**config.mk**
```make
export PLATFORM = ihp-sg13g2
export DESIGN_NAME = io_fifo_port
export DESIGN_NICKNAME = d
export VERILOG_FILES = /design/src/rtl/io_fifo_port.sv
export SDC_FILE = /design/constraint.sdc
export NUM_CORES = 1
export LEC_CHECK = 0
export BUFFER_PORTS_ARGS = -buffer_cell sg13g2_buf_4
export CORE_MARGIN = 20
export CORE_UTILIZATION = 35
export CTS_CLUSTER_DIAMETER = 80
export DETAILED_ROUTE_END_ITERATION = 6
export SLEW_MARGIN = 25
export SYNTH_ARGS = -nofsm -noshare
export SYNTH_HDL_FRONTEND = slang
export SYNTH_SLANG_ARGS = --single-unit
```
**constraint.sdc**
```tcl
create_clock -name i_w_clk -period 5.45 [get_ports i_w_clk]
set_clock_uncertainty 0.15 [all_clocks]
set_input_delay 1.09 -clock i_w_clk [delete_from_list [all_inputs] [get_ports i_w_clk]]
set_output_delay 1.09 -clock i_w_clk [all_outputs]
set_load 0.02 [all_outputs]
```
**src/rtl/io_fifo_port.sv**
```systemverilog
// Port-mapped I/O responder: a 4-port window that bridges CPU OUT/IN to a TX/RX stream pair
// through small circular FIFOs, with status, control and a display copy of the status word.
module io_fifo_port #(
    parameter int unsigned              p_data_width      = 16,
    parameter int unsigned              p_port_width      = 8,
    parameter logic [p_port_width-1:0]  p_base_port       = p_port_width'(8'h10),
    parameter int unsigned              p_fifo_depth_log2 = 2
) (
    input  logic                    i_w_clk,
    input  logic                    i_w_reset,
    input  logic                    i_w_io_oe,
    input  logic                    i_w_io_we,
    input  logic [p_port_width-1:0] i_w_io_port,
    input  logic [p_data_width-1:0] i_w_io_in,
    output logic [p_data_width-1:0] o_w_io_out,
    output logic [p_data_width-1:0] o_w_tx_data,
    output logic                    o_w_tx_valid,
    input  logic                    i_w_tx_ready,
    input  logic [p_data_width-1:0] i_w_rx_data,
    input  logic                    i_w_rx_valid,
    output logic                    o_w_rx_ready,
    output logic [p_data_width-1:0] o_w_disp_out
);

    localparam int unsigned aw    = p_fifo_depth_log2;
    localparam int unsigned cw    = p_fifo_depth_log2 + 1;
    localparam int unsigned depth = 1 << p_fifo_depth_log2;

    logic [p_data_width-1:0] tx_mem [depth];
    logic [p_data_width-1:0] rx_mem [depth];
    logic [aw-1:0]           tx_wr, tx_rd, rx_wr, rx_rd;
    logic [cw-1:0]           tx_cnt, rx_cnt;
    logic                    rx_underrun, tx_drop;
    logic [p_data_width-1:0] hold;
    logic                    prev_oe, prev_we;
    logic [p_port_width-1:0] prev_port;

    logic                    sel, rd_start, wr_start, rd_act, wr_act;
    logic [1:0]              offset;
    logic                    data_rd, data_wr, ctrl_wr;
    logic                    flush_tx, flush_rx, clr_flags;
    logic                    tx_push, tx_pop, rx_push, rx_pop;
    logic                    tx_empty, tx_full, rx_empty, rx_full;
    logic                    underrun_set, drop_set;
    logic [p_data_width-1:0] status, rd_val;

    // Window decode and access-start detection against last cycle's enable/port
    assign sel      = i_w_io_port[p_port_width-1:2] == p_base_port[p_port_width-1:2];
    assign offset   = i_w_io_port[1:0];
    assign rd_start = i_w_io_oe && (!prev_oe || prev_port != i_w_io_port);
    assign wr_start = i_w_io_we && (!prev_we || prev_port != i_w_io_port);
    assign rd_act   = rd_start && sel && !i_w_reset;
    assign wr_act   = wr_start && sel && !i_w_reset;

    assign data_rd   = rd_act && offset == 2'd0;
    assign data_wr   = wr_act && offset == 2'd0;
    assign ctrl_wr   = wr_act && offset == 2'd2;
    assign clr_flags = ctrl_wr && i_w_io_in[0];
    assign flush_tx  = ctrl_wr && i_w_io_in[1];
    assign flush_rx  = ctrl_wr && i_w_io_in[2];

    assign tx_empty = tx_cnt == '0;
    assign tx_full  = tx_cnt == cw'(depth);
    assign rx_empty = rx_cnt == '0;
    assign rx_full  = rx_cnt == cw'(depth);

    // Full/empty decisions all use the pre-edge counts; flush wins over traffic
    assign tx_push      = data_wr && !tx_full && !flush_tx;
    assign tx_pop       = o_w_tx_valid && i_w_tx_ready && !flush_tx;
    assign rx_push      = i_w_rx_valid && o_w_rx_ready && !flush_rx;
    assign rx_pop       = data_rd && !rx_empty && !flush_rx;
    assign underrun_set = data_rd && rx_empty;
    assign drop_set     = data_wr && tx_full && !flush_tx;

    assign status = p_data_width'({4'(tx_cnt), 4'(rx_cnt), 2'b00, tx_drop, rx_underrun,
                                   tx_full, tx_empty, rx_full, rx_empty});

    always_comb begin
        rd_val = '0;
        case (offset)
            2'd0:    if (!rx_empty) rd_val = rx_mem[rx_rd];
            2'd1:    rd_val = status;
            default: rd_val = '0;
        endcase
    end

    // Start cycle shows live data; later cycles of the same access replay the captured word
    assign o_w_io_out   = (i_w_reset || !i_w_io_oe || !sel) ? '0 : (rd_start ? rd_val : hold);
    assign o_w_tx_data  = tx_mem[tx_rd];
    assign o_w_tx_valid = !i_w_reset && !tx_empty;
    assign o_w_rx_ready = !i_w_reset && !rx_full;
    assign o_w_disp_out = status;

    always_ff @(posedge i_w_clk) begin
        if (tx_push) tx_mem[tx_wr] <= i_w_io_in;
        if (rx_push) rx_mem[rx_wr] <= i_w_rx_data;
    end

    always_ff @(posedge i_w_clk) begin
        if (i_w_reset) begin
            tx_wr       <= '0;
            tx_rd       <= '0;
            tx_cnt      <= '0;
            rx_wr       <= '0;
            rx_rd       <= '0;
            rx_cnt      <= '0;
            rx_underrun <= 1'b0;
            tx_drop     <= 1'b0;
            hold        <= '0;
            prev_oe     <= 1'b0;
            prev_we     <= 1'b0;
            prev_port   <= '0;
        end else begin
            prev_oe   <= i_w_io_oe;
            prev_we   <= i_w_io_we;
            prev_port <= i_w_io_port;
            if (rd_act) hold <= rd_val;

            if (flush_tx) begin
                tx_wr  <= '0;
                tx_rd  <= '0;
                tx_cnt <= '0;
            end else begin
                if (tx_push) tx_wr <= tx_wr + aw'(1);
                if (tx_pop)  tx_rd <= tx_rd + aw'(1);
                tx_cnt <= tx_cnt + cw'(tx_push) - cw'(tx_pop);
            end

            if (flush_rx) begin
                rx_wr  <= '0;
                rx_rd  <= '0;
                rx_cnt <= '0;
            end else begin
                if (rx_push) rx_wr <= rx_wr + aw'(1);
                if (rx_pop)  rx_rd <= rx_rd + aw'(1);
                rx_cnt <= rx_cnt + cw'(rx_push) - cw'(rx_pop);
            end

            // A new event in the same cycle outranks a clear request
            rx_underrun <= underrun_set || (rx_underrun && !clr_flags);
            tx_drop     <= drop_set || (tx_drop && !clr_flags);
        end
    end

endmodule

```
==> results by group, run 1 <==
Timing
  • Final hold viol count: 0
  • Final worst path period need: 3710 ps
  • Worst-margin pin slew: 568 ps
  • Max-fanout violation count: 1
  • Slew HR: 0.774
  • Slew Limit Fails: 0
  • Final setup viols: 0
  • RSZ-0062 raised after global routing: no
  • Final setup TNS: 0 ps
  • FMAX: 269 MHz
  • Crit share post-route: 0.681

Floorplan
  • Io pins: 96
  • Die area: 62200 µm²
  • Site row count: 54
  • Die Width: 249 µm
  • Initial cell density of the core: 0.360
  • Tap Count: 0
  • Die Y: 249 µm
  • Core area: 42600 µm²

Final layout
  • Design Area, Final: 19200 µm²
  • Share of cells above drive strength 1: 0.152
  • Diode count: 0
  • Synthesis-to-layout area growth: 24.9%
  • Nets: 1010

Worst hold path
  • Hold Path Origin: tx_rd[0]$_SDFFE_PP0P_
  • Hold path depth: 1
  • Hold EP: tx_rd[0]$_SDFFE_PP0P_
  • Worst hold path type: reg2reg

Critical path
  • Worst R2R Setup Slack: 3310 ps
  • Reg2Reg Depth: 8
  • Crit path max fanout: 8
  • RR Startpoint: prev_port[5]$_SDFF_PP0_
  • Critical Path Start Type: input port
  • CP Data Required Time: 4210 ps
  • Critical path endpoint category: primary output
  • WP data arrival: 2470 ps
  • RR Endpoint: rx_mem[1][3]$_DFFE_PP_
  • WS Path Type: in2out

Power
  • Power Dens Cells: 176 nW/µm²
  • Power Total: 3370 µW
  • Leakage power: 1.59 µW
  • Worst vdd ir: 4.86 mV

Route
  • DRC Markers: 0
  • Starting DRC count in detailed routing: 239
  • Initial DRT Pass Iterations: 4
  • Detail Route Antenna Nets: 0
  • Vias/cell: 5.66
  • Final WL: 27900 µm
  • Avg WL per Cell: 28.6 µm
  • Via Count: 5528

Yosys
  • FF+latch count, synth: 174
  • Synth Instances: 659
  • Fraction of synthesized area in multiplexers: 0.244
  • Most used DFF post-synth: dfrbpq_1
  • XOR/XNOR Fraction of Synth Area: 0.0132
  • Netlist cell types: 35
  • Post-Syn Area per Cell: 23.3 µm²
  • Yosys warnings: 1
  • Largest family of logic cells by synthesized area: multiplexers
  • Compound-Gate Fraction of Synth Area: 0.0374
  • Post-Syn Area: 15300 µm²
  • Simple-gate area share of the yosys netlist: 0.0975
  • Register area share after synthesis: 0.556

Placement
  • Post-Place Cell Area: 17600 µm²
  • # port buffers: 91
  • Hpwl dp: 21700 µm
  • RD Place Congestion: 0.491

GRT
  • Initial antenna violation count: 0
  • First-pass GRT wire length: 42500 µm
  • Vias in the first global route: 5982
  • Total gr overflow: 0
  • Total GRT Usage: 0.0602
  • Largest net degree at the start of global routing: 17

Outcome
  • Failing checks: fanout limit
  • Status: finished with violations

Clocking
  • PostCTS Resize Cnt: 0
  • Clock-pin transition on the worst setup and hold timing paths: 30 ps
  • Maximum root-to-sink buffer count: 3
  • Cts bufs inserted: 49
  • Hold buffers post-CTS: 0
  • Clk Latency, worst-skew pair: 380 ps
  • CTS tree: done
  • Clk root buf: buf_8
  • # H-tree levels: 5
  • # Post-CTS Setup Buffers: 0
  • Clock sinks: 174

Run
  • Max Cap Viol: 0
[how the worst max path moves through the flow]
stage          slack (ps)             end           start
2_1_floorplan        2060  o_w_io_out[10]  i_w_io_port[1]
3_3_place_gp         1740  o_w_io_out[12]  i_w_io_port[1]
3_5_place_dp         1740  o_w_io_out[12]  i_w_io_port[1]
4_1_cts              1730  o_w_io_out[12]  i_w_io_port[1]
5_1_grt              1580  o_w_io_out[12]  i_w_io_port[1]
6_report             1740  o_w_io_out[12]  i_w_io_port[1]
[sequential cells by signal, summed over array words and instances (netlist names), named ones only]
register,flops
hold,16
prev_oe,1
prev_port,8
prev_we,1
rx_cnt,3
rx_mem,64
rx_rd,2
rx_underrun,1
rx_wr,2
tx_cnt,3
tx_drop,1
tx_mem,64
tx_rd,2
tx_wr,2
[power by group]
group          switching [µW]  total [µW]  internal [µW]
logic                    75.5         178            102
registers                34.2        1890           1860
clock network             425        1300            878
total                     535        3370           2840
[kinds of logic (layout without fill, tap and decap cells)]
| family | Yosys count | after routing |
|---|---|---|
| AND/OR/NAND/NOR | 168 | 168 |
| multiplexers | 171 | 171 |
| other | 2 | 178 |
| flip-flops | 174 | 174 |
| AO/OA/AOI/OAI | 53 | 53 |
| XOR/XNOR | 14 | 14 |
| buffers and inverters | 77 | 218 |
[layout by cell type, fill, tap and decap left out, types with 3 or more instances in the layout]
| master | instances |
|---|---|
| inv_1 | 31 |
| buf_8 | 33 |
| a21oi_1 | 22 |
| nor2_1 | 53 |
| a221oi_1 | 7 |
| buf_4 | 91 |
| nor4_2 | 3 |
| and2_1 | 10 |
| or2_1 | 3 |
| a22oi_1 | 7 |
| nand2b_1 | 5 |
| nand4_1 | 3 |
| mux4_1 | 32 |
| buf_16 | 16 |
| nand3_1 | 13 |
| nor3_1 | 16 |
| nor2b_1 | 11 |
| o21ai_1 | 6 |
| xor2_1 | 11 |
| mux2_1 | 139 |
| xnor2_1 | 3 |
| tielo | 4 |
| nor3_2 | 4 |
| dfrbpq_1 | 174 |
| nand2_1 | 33 |
| a21o_1 | 10 |
| tiehi | 174 |
| nand3b_1 | 6 |
| buf_1 | 47 |
[metrics by stage]
| step | instances | util | setup slack (ps) | hold WS, ps |
|---|---|---|---|---|
| detailed placement | 913 | 0.413 | 1740 | 145 |
| global route | 976 | 0.450 | 1580 | 167 |
| CTS | 976 | 0.450 | 1730 | 142 |
| finish | 976 | 0.450 | 1740 | 151 |
| global placement | 913 | 0.413 | 1740 | 137 |
| floorplan | 835 | - | 2060 | 123 |
[metal layers]
| layer | vias up | global-route usage | wire length, µm |
|---|---|---|---|
| Metal5 | - | 0 | 0 |
| Metal2 | 2492 | 0.149 | 15100 |
| Metal3 | 89 | 0.0970 | 12300 |
| Metal1 | 2947 | - | - |
| Metal4 | 0 | 0 | 479 |
[layout make-up]
cell class                      count  area, µm²
Multi-Input combinational cell    406       6010
Clock inverter                     14       76.2
Clock buffer                       49       1500
Fill cell                        2470      23500
Sequential cell                   174       8520
Tie cell                          178       1290
Timing Repair Buffer              138       1660
Inverter                           17       92.5
[critical path, stage by stage]
cell and delay, ps:
buf_4 60, buf_1 140, or2_1 150, nor2_1 110
buf_1 190, buf_1 210, a21o_1 170, nor2_1 40
nor3_1 160, buf_4 160
[synthesized netlist by cell type (3+ instances only)]
master | number | area (µm²)
nand2_1 | 33 | 240
buf_4 | 9 | 131
xnor2_1 | 3 | 43.5
buf_2 | 5 | 45.4
nor4_2 | 3 | 65.3
or2_1 | 3 | 27.2
inv_1 | 17 | 92.5
mux2_1 | 139 | 2520
nor3_2 | 4 | 65.3
a22oi_1 | 7 | 75.9
a21oi_1 | 22 | 200
nand4_1 | 3 | 32.7
buf_8 | 9 | 212
and2_1 | 10 | 90.7
xor2_1 | 11 | 160
o21ai_1 | 6 | 54.4
nand3_1 | 13 | 118
nor2_1 | 53 | 385
buf_1 | 36 | 261
nor2b_1 | 11 | 99.8
a21o_1 | 10 | 127
nand2b_1 | 5 | 45.4
mux4_1 | 32 | 1220
nor3_1 | 16 | 145
a221oi_1 | 7 | 102
dfrbpq_1 | 174 | 8520
nand3b_1 | 6 | 76.2
Power figures use the tool's default switching activity.
==> run 2, diff against run 1 <==
clock period = 3.4 ns   (was 5.45 ns; I/O delays follow)
==> run 2 against run 1 <==
Effect of this change:
- the run still ends with fanout limit unresolved
- non-clock buffer count down 1
- first-iteration DRC count down 21%
- critical path depth unchanged
- sequential power up 60%
- worst hold slack worse by 0.88 ps
- sequential cell count unchanged
- final area about the same
- utilization about the same
- clock-buffer cell count unchanged
- sequential share of layout area about the same
- final cell count down 0.10%
- via count down 2.7%
- critical path type unchanged
- largest power group unchanged
==> results by group, run 2 (synthesized netlist as in run 1, its figures left out) <==
Outcome
  • Status: finished with violations
  • Failing checks: fanout limit

Floorplan
  • Core area: 42600 µm² (unchanged)
  • Site row count: 54 (unchanged)
  • Die Width: 249 µm (unchanged)
  • Die area: 62200 µm² (unchanged)
  • Die Y: 249 µm (unchanged)
  • Initial cell density of the core: 0.360 (unchanged)
  • Io pins: 96 (unchanged)
  • Tap Count: 0 (unchanged)

Critical path
  • WS Path Type: in2out
  • Critical path endpoint category: primary output
  • Crit path max fanout: 8 (unchanged)
  • CP Data Required Time: 2570 ps (-1640 ps)
  • Critical Path Start Type: input port
  • Reg2Reg Depth: 7 (-1)
  • WP data arrival: 2080 ps (-390 ps)

Final layout
  • Most frequent cells in the layout: 174 x dfrbpq_1, 174 x tiehi, 139 x mux2_1
  • Top Registers: rx_mem (64), tx_mem (64), hold (16)
  • Share of cells above drive strength 1: 0.157 (+0.00528)
  • Synthesis-to-layout area growth: 25.0% (about the same)
  • Nets: 1009 (-0.099%)
  • Diode count: 0 (unchanged)

GRT
  • Vias in the first global route: 5863 (-2.0%)
  • Total GRT Usage: 0.0600 (-0.000233)
  • GRT Metal2 Usage: 0.150 (+0.000635)
  • Peak-usage layer in the global routing report: Metal2
  • Metal4 GRT Util: 0.00162 (+0.00162)
  • Metal3 Usage GRT: 0.0944 (-0.00259)
  • Total gr overflow: 0 (unchanged)
  • Largest net degree at the start of global routing: 17 (unchanged)
  • First-pass GRT wire length: 42100 µm (-0.85%)
  • Initial antenna violation count: 0 (unchanged)

Route
  • Avg WL per Cell: 28.4 µm (-0.63%)
  • Vias/cell: 5.52 (-2.6%)
  • Via Count: 5379 (-2.7%)
  • Initial DRT Pass Iterations: 4 (unchanged)
  • Final WL: 27700 µm (-0.73%)
  • Starting DRC count in detailed routing: 189 (-21%)
  • Detail Route Antenna Nets: 0 (unchanged)
  • DRC Markers: 0 (unchanged)

Power
  • Worst vdd ir: 2.42 mV (-50%)
  • Power Dens Cells: 282 nW/µm² (+60%)
  • Leakage power: 1.59 µW (+0.49%)

Clocking
  • CTS tree: done
  • Hold buffers post-CTS: 0 (unchanged)
  • PostCTS Resize Cnt: 0 (unchanged)
  • Cts bufs inserted: 49 (unchanged)
  • Maximum root-to-sink buffer count: 3 (unchanged)
  • Clk root buf: buf_8
  • Clk Latency, worst-skew pair: 370 ps (about the same)
  • # H-tree levels: 5 (unchanged)
  • Clock sinks: 174 (unchanged)
  • Clock-pin transition on the worst setup and hold timing paths: 30 ps (about the same)
  • # Post-CTS Setup Buffers: 0 (unchanged)

Timing
  • Final setup viols: 0 (unchanged)
  • Final hold viol count: 0 (unchanged)
  • FMAX: 343 MHz
  • Final setup TNS: 0 ps (unchanged)
  • Slew HR: 0.801 (+0.0270)
  • Hold slack: 150 ps (-0.882 ps)
  • Final worst path period need: 2910 ps
  • Max-fanout violation count: 1 (unchanged)
  • Slew Limit Fails: 0 (unchanged)
  • Crit share post-route: 0.857
  • RSZ-0062 raised after global routing: no
  • Worst-margin pin slew: 500 ps (-67.7 ps)

Placement
  • # port buffers: 91 (unchanged)
  • Hpwl dp: 21700 µm (about the same)
  • RD Place Congestion: 0.494 (+0.59%)

Worst hold path
  • Hold path depth: 1 (unchanged)
  • Worst hold path type: reg2reg

Run
  • Max Cap Viol: 0 (unchanged)
[run 2: routing by layer]
layer	part of all wire	wire, µm	vias to the layer above
Metal5	0	0	-
Metal4	0.025	695	0
Metal2	0.54	15000	2364
Metal3	0.43	12000	66
Metal1	-	-	2949
[run 2: stage by stage]
step                      worst slack [ps]  utilization  cell area [µm²]  total power (µW)  std cells
after floorplan                        835            -            16600              3240        835
after global placement                 539        0.413            17600              3340        912
after detailed placement               493        0.413            17600              3350        912
after CTS                              481        0.450            19200              5430        975
after global routing                   356        0.450            19200              5570        975
final                                  487        0.450            19200              5400        975
[run 2: worst paths after layout]
path | start | endpoint | slack (ps)
setup / recovery | i_w_io_port[1] | o_w_io_out[12] | 490
hold / removal | tx_rd[0]$_SDFFE_PP0P_ | tx_rd[0]$_SDFFE_PP0P_ | 150
setup reg to reg | prev_port[5]$_SDFF_PP0_ | rx_mem[0][6]$_DFFE_PP_ | 1320
hold reg to reg | tx_rd[0]$_SDFFE_PP0P_ | tx_rd[0]$_SDFFE_PP0P_ | 150
[run 2: area by class of cell]
cell class	instances	area, µm²
tie	178	1290
clock inverter	14	76.2
inverter	17	92.5
sequential	174	8520
multi-input combinational	406	6010
fill	2422	23400
timing repair buffer	137	1670
clock buffer	49	1500
[run 2: critical path: stages]
cell    delay, ps
buf_4          60
buf_1         140
or2_1         140
nor2_1        260
buf_1         160
buf_1         180
a21o_1        170
nor2_1         40
nor3_1        110
buf_4         140
[run 2: power by group]
part           total [µW]  switching (µW)  internal (µW)
clock network        2080             670           1410
registers            3030            54.6           2980
logic                 289             124            164
==> run 3, diff against run 2 <==
REMOVE_ABC_BUFFERS = 1   (was not set)
==> run 3 against run 2 <==
Effect of this change:
- the run still ends with fanout limit unresolved
- largest power group unchanged
- critical path depth fell by 2
- die area did not move
- power barely moved
- wire length rose by 2.0%
- fmax rose by 0.43%
==> results by group, run 3 (synthesized netlist as in run 1, its figures left out) <==
Final layout
  • Synthesis-to-layout area growth: 24.9% (about the same)
  • Top Registers: rx_mem (64), tx_mem (64), hold (16)
  • Nets: 1009 (unchanged)
  • Fillers: 2424 (+0.083%)
  • Most frequent cells in the layout: 174 x dfrbpq_1, 174 x tiehi, 139 x mux2_1
  • Share of cells above drive strength 1: 0.154 (-0.00308)
  • Design Area, Final: 19200 µm² (about the same)
  • Diode count: 0 (unchanged)

Critical path
  • CP Data Required Time: 2570 ps (about the same)
  • Crit path max fanout: 7 (-1)
  • Critical path endpoint category: primary output
  • Critical Path Start Type: input port
  • WS Path Type: in2out
  • Reg2Reg Depth: 7 (unchanged)
  • WP data arrival: 2070 ps (about the same)

Clocking
  • PostCTS Resize Cnt: 0 (unchanged)
  • Maximum root-to-sink buffer count: 3 (unchanged)
  • Clk root buf: buf_8
  • Hold buffers post-CTS: 0 (unchanged)
  • Clock-pin transition on the worst setup and hold timing paths: 30 ps (about the same)
  • Clock sinks: 174 (unchanged)
  • # Post-CTS Setup Buffers: 0 (unchanged)
  • Clk Latency, worst-skew pair: 370 ps (about the same)
  • # H-tree levels: 5 (unchanged)
  • CTS tree: done
  • Cts bufs inserted: 49 (unchanged)

Timing
  • Final setup TNS: 0 ps (unchanged)
  • Worst-margin pin slew: 505 ps (+5.18 ps)
  • Crit share post-route: 0.853 (-0.00369)
  • Slew HR: 0.799 (-0.00206)
  • Final worst path period need: 2900 ps (-12.5 ps)
  • Slew Limit Fails: 0 (unchanged)
  • RSZ-0062 raised after global routing: no
  • Final setup viols: 0 (unchanged)
  • Max-fanout violation count: 1 (unchanged)
  • FMAX: 345 MHz (+0.43%)
  • Final hold viol count: 0 (unchanged)

Power
  • Leakage power: 1.60 µW (+0.13%)
  • Power Dens Cells: 282 nW/µm² (about the same)
  • Worst vdd ir: 8.60 mV (+260%)

GRT
  • Largest net degree at the start of global routing: 17 (unchanged)
  • First-pass GRT wire length: 43300 µm (+2.9%)
  • Initial antenna violation count: 0 (unchanged)
  • Total gr overflow: 0 (unchanged)
  • Vias in the first global route: 6060 (+3.4%)
  • Total GRT Usage: 0.0613 (+0.00132)

Floorplan
  • Die Width: 249 µm (unchanged)
  • Io pins: 96 (unchanged)
  • Initial cell density of the core: 0.360 (unchanged)
  • Core area: 42600 µm² (unchanged)
  • Site row count: 54 (unchanged)
  • Tap Count: 0 (unchanged)
  • Die area: 62200 µm² (unchanged)
  • Die Y: 249 µm (unchanged)

Worst hold path
  • Worst hold path type: reg2reg
  • Hold path depth: 2 (+1)

Placement
  • RD Place Congestion: 0.507 (+2.7%)
  • # port buffers: 91 (unchanged)
  • Hpwl dp: 21600 µm (-0.51%)
  • Post-Place Cell Area: 17600 µm² (about the same)

Route
  • Initial DRT Pass Iterations: 4 (unchanged)
  • Final WL: 28200 µm (+2.0%)
  • Avg WL per Cell: 29.0 µm (+2.0%)
  • Detail Route Antenna Nets: 0 (unchanged)
  • Starting DRC count in detailed routing: 181 (-4.2%)
  • Vias/cell: 5.62 (+1.8%)
  • DRC Markers: 0 (unchanged)
  • Via Count: 5475 (+1.8%)

Outcome
  • Failing checks: fanout limit
  • Status: finished with violations

Run
  • Max Cap Viol: 0 (unchanged)
-- run 3: metal layers --
metal   routed length (µm)  track usage  share of wire
Metal2               14700        0.145           0.52
Metal3               13100        0.104           0.47
Metal4                 407     0.000353          0.014
Metal5                   0            0              0
-- run 3: path summary, 6_finish.rpt --
check / start / end / slack (ps)
setup / recovery: i_w_io_port[0] / o_w_io_out[14] / 500
hold / removal: hold[7]$_SDFFE_PP0P_ / hold[7]$_SDFFE_PP0P_ / 150
setup reg to reg: prev_port[3]$_SDFF_PP0_ / rx_mem[3][5]$_DFFE_PP_ / 1260
hold reg to reg: hold[7]$_SDFFE_PP0P_ / hold[7]$_SDFFE_PP0P_ / 150
-- run 3: layout make-up --
| class | count | area, µm² | area share |
|---|---|---|---|
| flip-flops and latches | 174 | 8520 | 0.445 |
| inverters | 17 | 92.5 | 0.00483 |
| multi-input cells | 406 | 6010 | 0.314 |
| clock inverters | 14 | 76.2 | 0.00398 |
| tie cells | 178 | 1290 | 0.0674 |
| clock buffers | 49 | 1500 | 0.0785 |
| repair buffers | 137 | 1660 | 0.0866 |
-- run 3: power by group --
part	switching (µW)	internal, µW	total [µW]
logic	123	164	287
registers	55.3	2980	3030
clock network	667	1410	2080
-- run 3: per-stage QoR --
step	utilization	instances	hold slack, ps	setup WS, ps	power [µW]
after floorplan	-	775	121	817	3230
after global placement	0.412	912	136	475	3340
after detailed placement	0.412	912	142	502	3340
after CTS	0.450	975	149	491	5430
after global routing	0.450	975	168	368	5560
final	0.450	975	147	500	5400
-- run 3: critical path: stages --
cell and delay [ps]:
buf_4 70, xor2_1 110, nor4_2 220, nand3_1 260, buf_1 210, buf_1 170
a221oi_1 190, buf_4 160
